<file path="config.mk">
export PLATFORM = ihp-sg13g2
export DESIGN_NAME = ldm_stm_seq
export DESIGN_NICKNAME = d
export VERILOG_FILES = /design/src/rtl/ldm_stm_seq.sv
export SDC_FILE = /design/constraint.sdc
export NUM_CORES = 1
export LEC_CHECK = 0
export ABC_AREA = 1
export BUFFER_PORTS_ARGS = -buffer_cell sg13g2_buf_2
export CORE_ASPECT_RATIO = 0.5
export CORE_MARGIN = 22
export CORE_UTILIZATION = 50
export CTS_CLUSTER_DIAMETER = 80
export DETAILED_ROUTE_END_ITERATION = 8
export PLACE_DENSITY = 0.71
export SYNTH_ARGS = -nofsm -noshare
export SYNTH_HDL_FRONTEND = slang
export SYNTH_SLANG_ARGS = --single-unit
</file>
<file path="constraint.sdc">
create_clock -name clk -period 14.1 [get_ports clk]
set_input_delay 2.82 -clock clk [delete_from_list [all_inputs] [get_ports clk]]
set_output_delay 2.82 -clock clk [all_outputs]
set_load 0.05 [all_outputs]
</file>
<file path="src/rtl/ldm_stm_seq.sv">
// ldm_stm_seq: expands one ARMv4 LDM/STM into a stream of single-register
// memory micro-ops, one per accepted cycle, lowest register first at the
// lowest address, with the base writeback attached to the final micro-op.
module ldm_stm_seq #(
    parameter int ADDR_W = 32
) (
    input  logic              clk,
    input  logic              rst,
    input  logic              i_start,
    input  logic [15:0]       i_reglist,
    input  logic [3:0]        i_rn_code,
    input  logic [ADDR_W-1:0] i_rn_val,
    input  logic              i_load,
    input  logic              i_pre,
    input  logic              i_up,
    input  logic              i_wback,
    input  logic              i_stall,
    output logic              o_busy,
    output logic              o_uop_vld,
    output logic [ADDR_W-1:0] o_addr,
    output logic [3:0]        o_rd_code,
    output logic              o_is_ldm,
    output logic              o_last,
    output logic              o_wb_vld,
    output logic [3:0]        o_wb_code,
    output logic [ADDR_W-1:0] o_wb_val
);

    typedef enum logic [1:0] {
        IDLE  = 2'd0,
        XFER  = 2'd1,
        DONE0 = 2'd2
    } state_t;

    state_t              state_q;
    logic [15:0]         mask_q;
    logic [ADDR_W-1:0]   addr_q;
    logic [ADDR_W-1:0]   wbase_q;
    logic                load_q;
    logic [3:0]          rn_q;
    logic                wben_q;

    logic [4:0]          count_d;
    logic [ADDR_W-1:0]   fourN_d;
    logic [ADDR_W-1:0]   startAddr_d;
    logic [ADDR_W-1:0]   finalBase_d;
    logic                wben_d;
    logic [3:0]          rdIdx;
    logic                lastOne;
    logic                inXfer;

    // Number of registers in the incoming list.
    always_comb begin
        count_d = 5'd0;
        for (int i = 0; i < 16; i++) begin
            count_d = count_d + 5'(i_reglist[i]);
        end
    end

    // Start address and final base for the incoming instruction; the span
    // 4N is widened to the address width before any subtraction.
    always_comb begin
        fourN_d     = ADDR_W'({count_d, 2'b00});
        finalBase_d = i_up ? (i_rn_val + fourN_d) : (i_rn_val - fourN_d);
        case ({i_pre, i_up})
            2'b01:   startAddr_d = i_rn_val;
            2'b11:   startAddr_d = i_rn_val + ADDR_W'(4);
            2'b00:   startAddr_d = i_rn_val - fourN_d + ADDR_W'(4);
            default: startAddr_d = i_rn_val - fourN_d;
        endcase
        // A load that overwrites the base keeps the loaded value, so no writeback.
        wben_d = i_wback & ~(i_load & i_reglist[i_rn_code]);
    end

    // Lowest remaining register and whether it is the final one.
    always_comb begin
        rdIdx = 4'd0;
        for (int i = 15; i >= 0; i--) begin
            if (mask_q[i]) rdIdx = 4'(i);
        end
        lastOne = (mask_q != 16'd0) && ((mask_q & (mask_q - 16'd1)) == 16'd0);
    end

    // Sequencer state; everything freezes while downstream stalls.
    always_ff @(posedge clk) begin
        if (rst) begin
            state_q <= IDLE;
            mask_q  <= 16'd0;
            addr_q  <= '0;
            wbase_q <= '0;
            load_q  <= 1'b0;
            rn_q    <= 4'd0;
            wben_q  <= 1'b0;
        end else if (!i_stall) begin
            case (state_q)
                IDLE: begin
                    if (i_start) begin
                        if (count_d != 5'd0) begin
                            mask_q  <= i_reglist;
                            addr_q  <= startAddr_d;
                            wbase_q <= finalBase_d;
                            load_q  <= i_load;
                            rn_q    <= i_rn_code;
                            wben_q  <= wben_d;
                            state_q <= XFER;
                        end else begin
                            state_q <= DONE0;
                        end
                    end
                end
                XFER: begin
                    mask_q <= mask_q & (mask_q - 16'd1);
                    addr_q <= addr_q + ADDR_W'(4);
                    if (lastOne) state_q <= IDLE;
                end
                DONE0:   state_q <= IDLE;
                default: state_q <= IDLE;
            endcase
        end
    end

    // Micro-op fields are only driven while transferring, zero otherwise.
    always_comb begin
        inXfer    = (state_q == XFER);
        o_busy    = ((state_q == IDLE) & i_start) | inXfer | (state_q == DONE0);
        o_uop_vld = inXfer;
        o_addr    = inXfer ? addr_q : '0;
        o_rd_code = inXfer ? rdIdx : 4'd0;
        o_is_ldm  = inXfer & load_q;
        o_last    = inXfer & lastOne;
        o_wb_vld  = inXfer & lastOne & wben_q;
        o_wb_code = inXfer ? rn_q : 4'd0;
        o_wb_val  = inXfer ? wbase_q : '0;
    end

endmodule

</file>
; After elaboration in Yosys (flattened, before gate mapping)
; Cells that the tools add are included.
[totals]
inputBits = 60
reg_bits = 88
output_inout_bits = 77
[classes]
reduce_logical = 10
n_bitwise = 11
eq_ne = 7
mux = 34
add_sub_neg = 21
n_lt_le_gt_ge = 1
[ops]
columns = operator, n
row1 = two-way mux 32 bit, 5
row2 = "adder 32 x 3 -> 32 bit, second input constant", 3
row3 = case mux 32 bit (3 select lines), 1
row4 = two-way mux 4 bit, 18
row5 = case mux 32 bit (2 select lines), 1
row6 = adder 5 x 1 -> 5 bit, 11
row7 = adder 32 x 7 -> 32 bit, 1
row8 = two-way mux 16 bit, 2
row9 = case mux 16 bit (2 select lines), 1
row10 = subtractor 32 x 7 -> 32 bit, 1
row11 = AND 16 bit, 1
row12 = zero test 16 bit, 1
row13 = nonzero test 16 bit, 1
row14 = "subtractor 16 x 1 -> 16 bit, second input constant", 1
row15 = AND reduction 4 bit, 2
row16 = AND 1 bit, 6
row17 = two-way mux 2 bit, 3
row18 = adder 4 x 1 -> 5 bit, 1
row19 = "< comparator 4 x 5 -> 1 bit, second input constant", 1
row20 = nonzero test 5 bit, 1
row21 = adder 3 x 1 -> 4 bit, 1
row22 = binary-select mux 1 bit (select 4 bit), 1
row23 = "== test 2 x 1 -> 1 bit, second input constant", 2
row24 = "== test 2 bit, second input constant", 2
row25 = 12 further kinds, 16

; Logic depth before layout (Yosys ltp)
; Gate-level depths: netlist (run 1).
[logic_depth]
word_depth = 21
depth_mapped = 55
ltp_nobuf = 55

; Worst setup path before layout (run 1)
; No wires, ideal clock.
[synth_timing]
kind = input to register
start = in i_reglist[7]
end = reg wbase_q[30]
path_buffers = 0
path_stages = 50
path_slack_ps = 7593
arrival_time_ps = 6384
path_cell_list = inv_1 -> nand2_1 -> nand2_2 -> xnor2_1 -> inv_1 -> nand3_1 -> nand3_1 -> nand2_1 -> nand2_2 -> nand2_1 -> nand2_2 -> nand2_1 -> nand2_1 -> nand3_1 -> and2_1 -> inv_1 -> nor2_1 -> nor2b_2 -> [14 not listed] -> nand2_2 -> nor2_2 -> nand2_1 -> nor3_2 -> nand2_2 -> nor2_2 -> nand2_2 -> nor2_2 -> inv_2 -> nor3_2 -> nand2_2 -> nor2_2 -> nand2_2 -> a21oi_2 -> o21ai_1 -> a21oi_1 -> a21oi_1 -> nor2_1
[synth_between]
elab_chain_len = 11
elab_cells_between_ends = 14
cone_classes = add/sub: 11 / mux: 1 / reduce/logical: 2
[synth_lines]
columns = element, line
row1 = from (decl), 10  ; input logic [15:0] i_reglist,
row2 = adder 5 x 1 -> 5 bit (*) (9 in a row), 56  ; count_d = count_d + 5'(i_reglist[i]);
row3 = "subtractor 32 x 7 -> 32 bit, or another cell as far along", 64  ; finalBase_d = i_up ? (i_rn_val + fourN_d) : (i_rn_val - fourN_d);
row4 = two-way mux 32 bit or AND reduction 4 bit (tied branches), -
row5 = to (signal assigned), 101  ; wbase_q <= finalBase_d;
row6 = to (decl), 38  ; logic [ADDR_W-1:0] wbase_q;
; Mark *: on every way between the ends. The rest lies on a longest branch, timed or not.
; A chain may end at the register's enable or synchronous reset.

; Final worst setup path (run 1)
[layout_timing]
start = in i_reglist[0]
end = reg addr_q[31]
[layout_between]
elab_chain_len = 21
elab_cells_between_ends = 24
cone_classes = add/sub: 17 / eq/ne: 1 / mux: 4 / reduce/logical: 2
[layout_lines]
columns = element, line
row1 = adder 1 x 1 -> 2 bit (*), 56
row2 = adder 2 x 1 -> 3 bit (*), 56
row3 = adder 3 x 1 -> 4 bit (*), 56
row4 = adder 4 x 1 -> 5 bit (*), 56
row5 = adder 5 x 1 -> 5 bit (*) (11 in a row), 56
row6 = subtractor 32 x 7 -> 32 bit, "68, 69"
row7 = adder 32 x 3 -> 32 bit, 68  ; 2'b00: startAddr_d = i_rn_val - fourN_d + ADDR_W'(4);
row8 = case mux 32 bit (3 select lines), 65  ; case ({i_pre, i_up})
row9 = two-way mux 32 bit, 98  ; if (count_d != 5'd0) begin
row10 = two-way mux 32 bit, 97  ; if (i_start) begin
row11 = case mux 32 bit (2 select lines), 95  ; case (state_q)
row12 = to (signal assigned), 100  ; addr_q <= startAddr_d;
row13 = to (signal assigned), 113  ; addr_q <= addr_q + ADDR_W'(4);
row14 = to (decl), 37  ; logic [ADDR_W-1:0] addr_q;
; Mark *: on every way between the ends. The rest lies on a longest branch, timed or not. The select of a mux whose other input is x is not followed.

==> flow_metrics.tcl, run 1 <==
set metrics [dict create \
    clkPwrFrac_pct 27.1 \
    synth_seq_cells 88 \
    tightest_slew_ns 0.342 \
    dpl.hpwl_um 30100 \
    slowest_stage "nand3_1" \
    ys_types 29 \
    ctsResizeCount 0 \
    hold_buffers 0 \
    syn2layout_area_growth_pct 18.1 \
    drive_gt1_share_pct 14.6 \
    post-route-min-period_ns 7.28 \
    root_buffer "buf_8" \
    crit_path_frequent_cell "nand3_1" \
    fanout_violations 1 \
    setup_tns_ns 0 \
    clk_pin_slew_ns 0.03 \
    routabilityCongestion 0.505 \
    p_leak_nw 801 \
    viasPerCell 5.69 \
    power_density_mw_per_mm2 53.0 \
    synthesis.area_mm2 0.0153 \
    grt_usage_pct 9.70 \
    maxCapViolCount 0 \
    metal3_usage_pct 14.5 \
    syn_avg_cell_area_um2 11.1 \
    worstHoldPathCells 2 \
    rsz0062_at_grt "false" \
    rrSetupSlack_ns 9.99 \
    synth_top_cell_area_share_pct 28.1 \
    end_kind "flip-flop" \
    ant_nets 0 \
    seq_area_frac_synth_pct 28.1 \
    grt_max_degree 17 \
    ys_top_cells_by_area "dfrbpq_1 (28%), nand2_1 (13%), a21oi_1 (9.9%)" \
    seqPwrFrac_pct 42.5 \
    p_int_mw 0.662 \
    violations "max-fanout violations" \
    max_freq_ghz 0.137 \
    numClockSinks 88 \
    grt_pass1_wl_um 57600 \
    syn_inst 1383 \
    fin_skew_ns 0.00295 \
    outcome "finished, violations left" \
    die_width_um 292 \
    use_metal2_pct 25.2 \
    wirelength_um 36300 \
    rows 32 \
    yosysWarnings 1 \
    antenna_found_initial 0 \
    tapCellCount 0 \
    diodes 0 \
    io_buffers 136 \
    clk_latency_ns 0.30 \
    drtPass1Iterations 5 \
    first_global_vias 9193 \
    synth_area_leader_cell "dfrbpq_1" \
    instances_no_fill 1648 \
    dieArea_mm2 0.0489 \
    fin_crit_sh_pct 51.6 \
    p_comb_share_pct 30.4 \
    drt-initial-drc-count 504 \
    utilization_pct 60.5 \
    start_util_pct 51.2 \
    dp_cells 1623 \
    hp-class "reg -> reg" \
    slowest_delay_ns 0.27 \
    io_pins 137 \
    route.detailed.drc 0 \
    cp.arrival_ns 7.45 \
    path_max_fanout 5 \
    vias 9379 \
    worst_slack_ns 6.82 \
    cts_tree "done" \
    core_area_mm2 0.0299 \
    cts_buffers 17 \
    grt_busiest_layer "Metal2" \
    globalRouteOverflowTotal 0 \
    critPathRequiredTime_ns 14.27 \
    timing.max_slew.rel_slack_pct 86.3 \
    final_hold_viol_count 0 \
    h-tree-depth 4 \
    post-cts-setup-buffer-count 0 \
    num-nets-final 1702 \
    dieHeight_um 168 \
    clockBufferDepth 2 \
    maxSlewViolCount 0 \
    power_switching_mw 0.296 \
    switching_share_pct 30.9 \
    use_metal4_pct 0.310 \
    peakVddDrop_uv 2100 \
    path_class "in -> reg" \
    wl_per_cell_um 22.0 \
    r2r_cells 30 \
    dpl_worst_slack_ns 6.62 \
    setup_viol 0 \
    start_kind "input pin" \
]
## path summary, 6_finish.rpt
kind	from	end
max	i_reglist[0]	addr_q[31]
min	wbase_q[2]	wbase_q[2]
max reg2reg	addr_q[3]	addr_q[31]
min reg2reg	wbase_q[2]	wbase_q[2]
## cell usage after synthesis (all sizes together)
master / n
o21ai: 109
a221oi: 34
buf: 75
nand2b: 26
nor2: 161
nand2: 312
and2: 7
dfrbpq: 88
a21oi: 175
nand3: 82
nand3b: 3
nor2b: 31
tiehi: 1
inv: 176
nor4: 5
a22oi: 3
a21o: 3
xor2: 9
xnor2: 46
nor3: 26
nand4: 11
## per-layer routing
metal | routed length, um | share of wire (%)
Metal5 | 29 | 0.080
Metal4 | 1380 | 3.8
Metal2 | 20300 | 56
Metal3 | 14600 | 40
## placed cells by master (no fill, tap or decap)
cell	instances
nand2_1	271
inv_1	174
a21oi_1	168
nor2_1	143
buf_2	136
o21ai_1	109
buf_1	92
dfrbpq_1	88
tiehi	88
nand3_1	82
xnor2_1	46
nand2_2	41
a221oi_1	34
nor2b_1	30
nand2b_1	25
nor2_2	18
nor3_1	16
buf_16	16
nand4_1	11
inv_2	10
nor3_2	10
xor2_1	9
and2_1	7
a21oi_2	7
nor4_1	5
nand3b_1	3
a21o_1	3
a22oi_1	3
nor2b_2	1
nand2b_2	1
buf_8	1
## state kept, by name (all words and copies together) (netlist names)
| name | flops |
|---|---|
| mask_q | 16 |
| addr_q | 32 |
| rn_q | 4 |
| load_q | 1 |
| state_q | 2 |
| wben_q | 1 |
| wbase_q | 32 |
## layout make-up
class,count,area [um^2]
Tie cell,88,639
Clock inverter,8,43.5
Fill cell,1776,11800
Inverter,176,976
Multi-Input combinational cell,1043,9480
Clock buffer,17,749
Sequential cell,88,4310
Timing Repair Buffer,228,1900
## worst max-delay path: cells and delay by family
family                    cells  cell delay [ns]
buffers and inverters         3             0.18
and+or+nand+nor              33             3.97
AOI/OAI and AO/OA             3             0.30
xor gates and xnor gates      1             0.17
## power by group through the flow
stage	Sequential, mW	Combinational [mW]	Clock, mW
2_1_floorplan	0.406	0.216	0
3_3_place_gp	0.410	0.283	0
3_5_place_dp	0.411	0.289	0
4_1_cts	0.408	0.291	0.266
5_1_grt	0.411	0.327	0.275
6_report	0.408	0.292	0.260
## logic make-up after synthesis
group                     Yosys count  synth area share (%)
DFF                                88                  28.1
and+or+nand+nor                   664                  35.9
other                               1                0.0474
AOI/OAI and AO/OA                 324                  20.7
buffers and inverters             251                  9.95
xor gates and xnor gates           55                  5.21
## stage by stage
| step | cell area (um^2) | total power [mW] | hold WS [ns] |
|---|---|---|---|
| finish | 18100 | 0.960 | 0.294 |
| global route | 18100 | 1.01 | 0.309 |
| CTS | 18100 | 0.964 | 0.298 |
| detailed placement | 17300 | 0.700 | 0.290 |
| global placement | 17300 | 0.693 | 0.280 |
| floorplan | 16000 | 0.622 | 0.269 |
Power figures use the tool's default switching activity.
==> inputs of run 2 (changes only) <==
--- a/config.mk
+++ b/config.mk
@@ -5,14 +5,14 @@
 export SDC_FILE = /design/constraint.sdc
 export NUM_CORES = 1
 export LEC_CHECK = 0
-export ABC_AREA = 1
+export ABC_AREA = 0
 export BUFFER_PORTS_ARGS = -buffer_cell sg13g2_buf_2
 export CORE_ASPECT_RATIO = 0.5
 export CORE_MARGIN = 22
 export CORE_UTILIZATION = 50
 export CTS_CLUSTER_DIAMETER = 80
 export DETAILED_ROUTE_END_ITERATION = 8
-export PLACE_DENSITY = 0.71
+export PLACE_DENSITY = 0.73
 export SYNTH_ARGS = -nofsm -noshare
 export SYNTH_HDL_FRONTEND = slang
 export SYNTH_SLANG_ARGS = --single-unit
==> constraint.sdc (replaced) <==
create_clock -name clk -period 5.86 [get_ports clk]
set_input_delay 1.172 -clock clk [delete_from_list [all_inputs] [get_ports clk]]
set_output_delay 1.172 -clock clk [all_outputs]
set_load 0.05 [all_outputs]
==> run 2 against run 1 <==
Against the previous run:
- the flow still finishes with violations (max-fanout violations)
- via count increased by 21%
- synthesized cell count increased by 8.2%
- critical path depth fell by 21
- critical endpoint is now addr_q[18]
==> flow_metrics.tcl, run 2 <==
set metrics [dict create \
    antenna_found_initial 0 \
    dpl.hpwl_um 37400 \
    fin_skew_ns 0.00659 \
    seq_area_frac_synth_pct 24.0 \
    end_kind "flip-flop" \
    ys_types 37 \
    hold_buffers 0 \
    cts_buffers 17 \
    final_cell_area_mm2 0.0200 \
    clk_latency_ns 0.31 \
    critPathRequiredTime_ns 6.03 \
    post-route-min-period_ns 5.07 \
    start_util_pct 50.7 \
    yosysWarnings 1 \
    clk_pin_slew_ns 0.03 \
    r2r_start "addr_q[4]" \
    crit_path_frequent_cell "xnor2_1" \
    rsz0062_at_grt "false" \
    power_density_mw_per_mm2 127 \
    io_pins 137 \
    maxSlewViolCount 0 \
    tapCellCount 0 \
    worstPathCellList "buf_2, xnor2_1, xnor2_1, xor2_1, o21ai_1, and2_1, xnor2_1, mux2_1, or4_1, buf_1, a22oi_1, o21ai_1, nand3_1, a22oi_1, and4_1, buf_1, mux4_1, nor4_1, a21oi_1" \
    wirelength_um 46100 \
    vias 11336 \
    fin_crit_sh_pct 86.5 \
    min-delay-start "wbase_q[17]" \
    rrSetupSlack_ns 2.77 \
    peakVddDrop_uv 2320 \
    syn2layout_area_growth_pct 11.6 \
    tightest_slew_ns 0.549 \
    diodes 0 \
    synthFlopType "dfrbpq_1" \
    post-cts-setup-buffer-count 0 \
    clockBufferDepth 2 \
    io_buffers 136 \
    grt_pass1_wl_um 72100 \
    routabilityCongestion 0.544 \
    die_width_um 312 \
    syn_inst 1497 \
    h-tree-depth 4 \
    start_kind "input pin" \
    ant_nets 0 \
    timing.max_slew.rel_slack_pct 78.1 \
    grt_usage_pct 10.8 \
    min_to "wbase_q[17]" \
    drtPass1Iterations 5 \
    violations "max-fanout violations" \
    max_freq_ghz 0.197 \
    place_area_mm2 0.0193 \
    wl_per_cell_um 27.3 \
    ctsResizeCount 0 \
    synth_area_leader_cell "dfrbpq_1" \
    crit_buf_inv 3 \
    synthesis.area_mm2 0.0180 \
    rows 35 \
    synth_commonest_cells "nor2_1 (160), nand2_1 (147), buf_1 (144)" \
    synth_seq_cells 88 \
    worstHoldPathCells 2 \
    viasPerCell 6.70 \
    setup_tns_ns 0 \
    setup_viol 0 \
    cp_top_family "simple AND/OR/NAND/NOR gates" \
    root_buffer "buf_8" \
    numClockSinks 88 \
    drive_gt1_share_pct 10.1 \
    cp.arrival_ns 5.24 \
    outcome "finished, violations left" \
    syn_avg_cell_area_um2 12.0 \
    ys_top_cells_by_area "dfrbpq_1 (24%), o21ai_1 (6.5%), nor2_1 (6.5%)" \
    dieArea_mm2 0.0555 \
    final_hold_viol_count 0 \
    final_cell_mix "nor2_1 (160), nand2_1 (147), buf_2 (136)" \
    final_common_cell "nor2_1" \
    first_global_vias 10879 \
    cts_tree "done" \
    p_leak_nw 1040 \
    startpoint "i_reglist[7]" \
    route.detailed.drc 0 \
    maxCapViolCount 0 \
    hp-class "reg -> reg" \
    grt_max_degree 17 \
    path_max_fanout 8 \
    num-nets-final 1745 \
    dieHeight_um 178 \
    reg.largest.list "addr_q: 32 flops, wbase_q: 32 flops, mask_q: 16 flops" \
    globalRouteOverflowTotal 0 \
    r2r_end "addr_q[31]" \
    path_class "in -> reg" \
    path_depth 19 \
    yosysMostFrequentCell "nor2_1" \
    core_area_mm2 0.0354 \
    slowest_stage "xnor2_1" \
    drt-initial-drc-count 904 \
    fanout_violations 1 \
    r2r_cells 17 \
    slowest_delay_ns 0.34 \
    synth_top_cell_area_share_pct 24.0 \
]
==> run 2: changes by cell type in the layout (fill, tap and decap cells not counted), sizes merged, moves of 45 or more <==
cell / previous run / this run
a21oi: 175 / 103
a22oi: 3 / 59
and2: 7 / 95
inv: 184 / 53
mux2: 0 / 45
nand2: 312 / 150
nor3: 26 / 78
==> run 2: logic make-up (layout without fill, tap and decap cells) <==
| kind of cell | count (synthesis) | in the layout | synth area share (%) |
|---|---|---|---|
| buf+inv | 220 | 327 | 9.56 |
| mux | 51 | 51 | 5.85 |
| compound gates | 340 | 340 | 19.0 |
| flops | 88 | 88 | 24.0 |
| simple gates | 730 | 730 | 36.1 |
| other cells | 1 | 88 | 0.0404 |
| xor+xnor | 67 | 67 | 5.42 |
==> run 2: report_power, final <==
part	switching, mW	internal [mW]	total (mW)
registers	0.0428	0.911	0.954
clock network	0.216	0.413	0.630
logic	0.615	0.349	0.964
total	0.873	1.67	2.55
==> run 2: routing by layer <==
layer | wire length [um] | vias to the layer above | global-route usage (%) | share of wire (%)
Metal5 | 47 | - | 0 | 0.10
Metal2 | 23700 | 5156 | 28.2 | 51
Metal1 | - | 5568 | - | -
Metal4 | 3300 | 8 | 0.381 | 7.2
Metal3 | 19100 | 604 | 16.1 | 41
==> run 2: worst max-delay path by stage <==
stage / to / slack (ns)
floorplan: addr_q[14] / 1.54
global placement: addr_q[28] / 0.73
detailed placement: addr_q[28] / 0.52
CTS: addr_q[28] / 0.86
global route: addr_q[28] / 0.39
finish: addr_q[18] / 0.79
==> run 2: worst register-to-register path: cells and delay by family (launching register included) <==
kind | cells | stage delay (ns)
AOI/OAI and AO/OA | 3 | 0.35
and+or+nand+nor | 13 | 2.28
muxes | 1 | 0.13
DFF | 1 | 0.23
==> run 2: final cells by class <==
cell class              count  area (um^2)
repair buffers            257         2140
clock buffers              17          749
multi-input cells        1188        11900
inverters                  45          245
clock inverters             8         43.5
fillers                  2074        15400
tie cells                  88          639
flip-flops and latches     88         4310
==> run 2: stage by stage <==
step,total power [mW],worst slack (ns),hold WS [ns],utilization (%),cells
floorplan,1.72,1.54,0.261,-,1584
global placement,1.87,0.726,0.271,54.3,1666
detailed placement,1.90,0.521,0.278,54.3,1666
CTS,2.54,0.857,0.287,56.6,1691
global route,2.67,0.388,0.307,56.6,1691
finish,2.55,0.791,0.289,56.6,1691
==> inputs of run 3 (changes only) <==
--- a/config.mk
+++ b/config.mk
@@ -7,12 +7,13 @@
 export LEC_CHECK = 0
 export ABC_AREA = 0
 export BUFFER_PORTS_ARGS = -buffer_cell sg13g2_buf_2
-export CORE_ASPECT_RATIO = 0.5
+export CORE_ASPECT_RATIO = 1.25
 export CORE_MARGIN = 22
 export CORE_UTILIZATION = 50
+export CTS_BUF_LIST = sg13g2_buf_4 sg13g2_buf_8
 export CTS_CLUSTER_DIAMETER = 80
 export DETAILED_ROUTE_END_ITERATION = 8
-export PLACE_DENSITY = 0.73
+export PLACE_DENSITY = 0.7
 export SYNTH_ARGS = -nofsm -noshare
 export SYNTH_HDL_FRONTEND = slang
 export SYNTH_SLANG_ARGS = --single-unit
==> constraint.sdc (replaced) <==
create_clock -name clk -period 6.5 [get_ports clk]
set_input_delay 1.3 -clock clk [delete_from_list [all_inputs] [get_ports clk]]
set_output_delay 1.3 -clock clk [all_outputs]
set_load 0.05 [all_outputs]
==> run 3 against run 2 <==
Against the previous run:
- the flow still finishes with violations (max-fanout violations)
- final cell count about the same
- non-clock buffer count is 1 lower
- clock-buffer cell count stayed put
- critical path type unchanged
- largest power group unchanged
==> flow_metrics.tcl, run 3 (synthesis gave the netlist of run 2 again) <==
set metrics [dict create \
    drt-initial-drc-count 895 \
    dieArea_mm2 0.0546 \
    clk_latency_ns 0.24 \
    ctsResizeCount 0 \
    clkPwrFrac_pct 17.1 \
    dpl_worst_slack_ns 0.956 \
    num-nets-final 1744 \
    utilization_pct 56.0 \
    hold_buffers 0 \
    root_buffer "buf_8" \
    power_switching_mw 0.760 \
    switching_share_pct 36.4 \
    core_area_mm2 0.0351 \
    peakVddDrop_uv 2640 \
    setup_tns_ns 0 \
    reg.largest.list "addr_q: 32 flops, wbase_q: 32 flops, mask_q: 16 flops" \
    syn2layout_area_growth_pct 9.52 \
    cts_tree "done" \
    maxCapViolCount 0 \
    max_freq_ghz 0.186 \
    slowest_delay_ns 0.36 \
    p_int_mw 1.33 \
    path_class "in -> reg" \
    fin_skew_ns 0.00691 \
    p_comb_share_pct 41.8 \
    slowest_stage "a221oi_1" \
    path_max_fanout 8 \
    ant_nets 0 \
    cp.arrival_ns 5.48 \
    end_kind "flip-flop" \
    timing.max_slew.rel_slack_pct 79.9 \
    outcome "finished, violations left" \
    die_width_um 214 \
    diodes 0 \
    critPathRequiredTime_ns 6.61 \
    start_kind "input pin" \
    post-route-min-period_ns 5.37 \
    dpl.hpwl_um 39200 \
    routabilityCongestion 0.573 \
    io_buffers 136 \
    first_global_vias 10514 \
    wl_per_cell_um 28.2 \
    seqPwrFrac_pct 41.1 \
    tapCellCount 0 \
    final_cell_mix "nor2_1 (160), nand2_1 (147), buf_2 (136)" \
    grt_usage_pct 11.5 \
    violations "max-fanout violations" \
    h-tree-depth 4 \
    clk_pin_slew_ns 0.03 \
    wirelength_um 47600 \
    final_common_cell "nor2_1" \
    hp-class "reg -> reg" \
    rows 55 \
    grt_max_degree 17 \
    grt_pass1_wl_um 72300 \
    clockBufferDepth 2 \
    rsz0062_at_grt "false" \
    route.detailed.drc 0 \
    dp_cells 1665 \
    worstPathCellList "buf_2, xnor2_1, xnor2_1, xor2_1, o21ai_1, and2_1, xnor2_1, mux2_1, or4_1, buf_1, a21o_1, a221oi_1, o21ai_1, a22oi_1, and4_1, buf_1, buf_1, nand2_2, and3_1, nor3_1, a21oi_1" \
    holdWs_ns 0.281 \
    worst_slack_ns 1.13 \
    setup_viol 0 \
    dieHeight_um 256 \
    instances_no_fill 1690 \
    fin_crit_sh_pct 82.6 \
    n_fill_cell 2119 \
    globalRouteOverflowTotal 0 \
    drtPass1Iterations 5 \
    post-cts-setup-buffer-count 0 \
    final_hold_viol_count 0 \
    drive_gt1_share_pct 10.0 \
    start_util_pct 51.1 \
    cts_buffers 17 \
    p_leak_nw 1030 \
    fanout_violations 1 \
    viasPerCell 6.77 \
    io_pins 137 \
    power_density_mw_per_mm2 106 \
    vias 11448 \
    antenna_found_initial 0 \
    numClockSinks 88 \
    maxSlewViolCount 0 \
    tightest_slew_ns 0.505 \
]
[run 3: per-stage QoR]
stage | cell area, um^2 | power, mW
floorplan | 18600 | 1.55
global placement | 19200 | 1.71
detailed placement | 19200 | 1.73
CTS | 19700 | 2.09
global route | 19700 | 2.21
finish | 19700 | 2.09
[run 3: critical path, delay by kind of cell]
kind / cells / cell delay, ns
AO/OA/AOI/OAI: 6 / 1.19
AND/OR/NAND/NOR: 6 / 1.10
XOR/XNOR: 4 / 1.06
buffers and inverters: 4 / 0.60
multiplexers: 1 / 0.24
[run 3: path summary, 6_finish.rpt]
kind	from	end	slack, ns	cells after the start
setup / recovery	i_reglist[7]	addr_q[29]	1.13	21
hold / removal	wbase_q[22]	wbase_q[22]	0.28	2
setup reg to reg	addr_q[4]	addr_q[31]	3.39	17
hold reg to reg	wbase_q[22]	wbase_q[22]	0.28	2
[run 3: layout make-up]
cell class / count / area [um^2] / area share [%]
Clock inverter: 8 / 43.5 / 0.221
Sequential cell: 88 / 4310 / 21.9
Multi-Input combinational cell: 1188 / 11900 / 60.6
Timing Repair Buffer: 256 / 2100 / 10.7
Tie cell: 88 / 639 / 3.25
Clock buffer: 17 / 401 / 2.04
Inverter: 45 / 245 / 1.25
[run 3: layer usage]
metal   wire (um)  part of all wire, %  GRT usage, %
Metal2      24800                   52          32.2
Metal3      17400                   37          14.5
Metal4       5390                   11          1.31
Metal5         12                0.025             0
[run 3: power groups by stage]
stage | clock network, mW | logic [mW] | registers (mW)
after floorplan | 0 | 0.703 | 0.844
after global placement | 0 | 0.848 | 0.866
after detailed placement | 0 | 0.860 | 0.867
after CTS | 0.366 | 0.862 | 0.859
after global routing | 0.385 | 0.959 | 0.864
final | 0.357 | 0.872 | 0.859
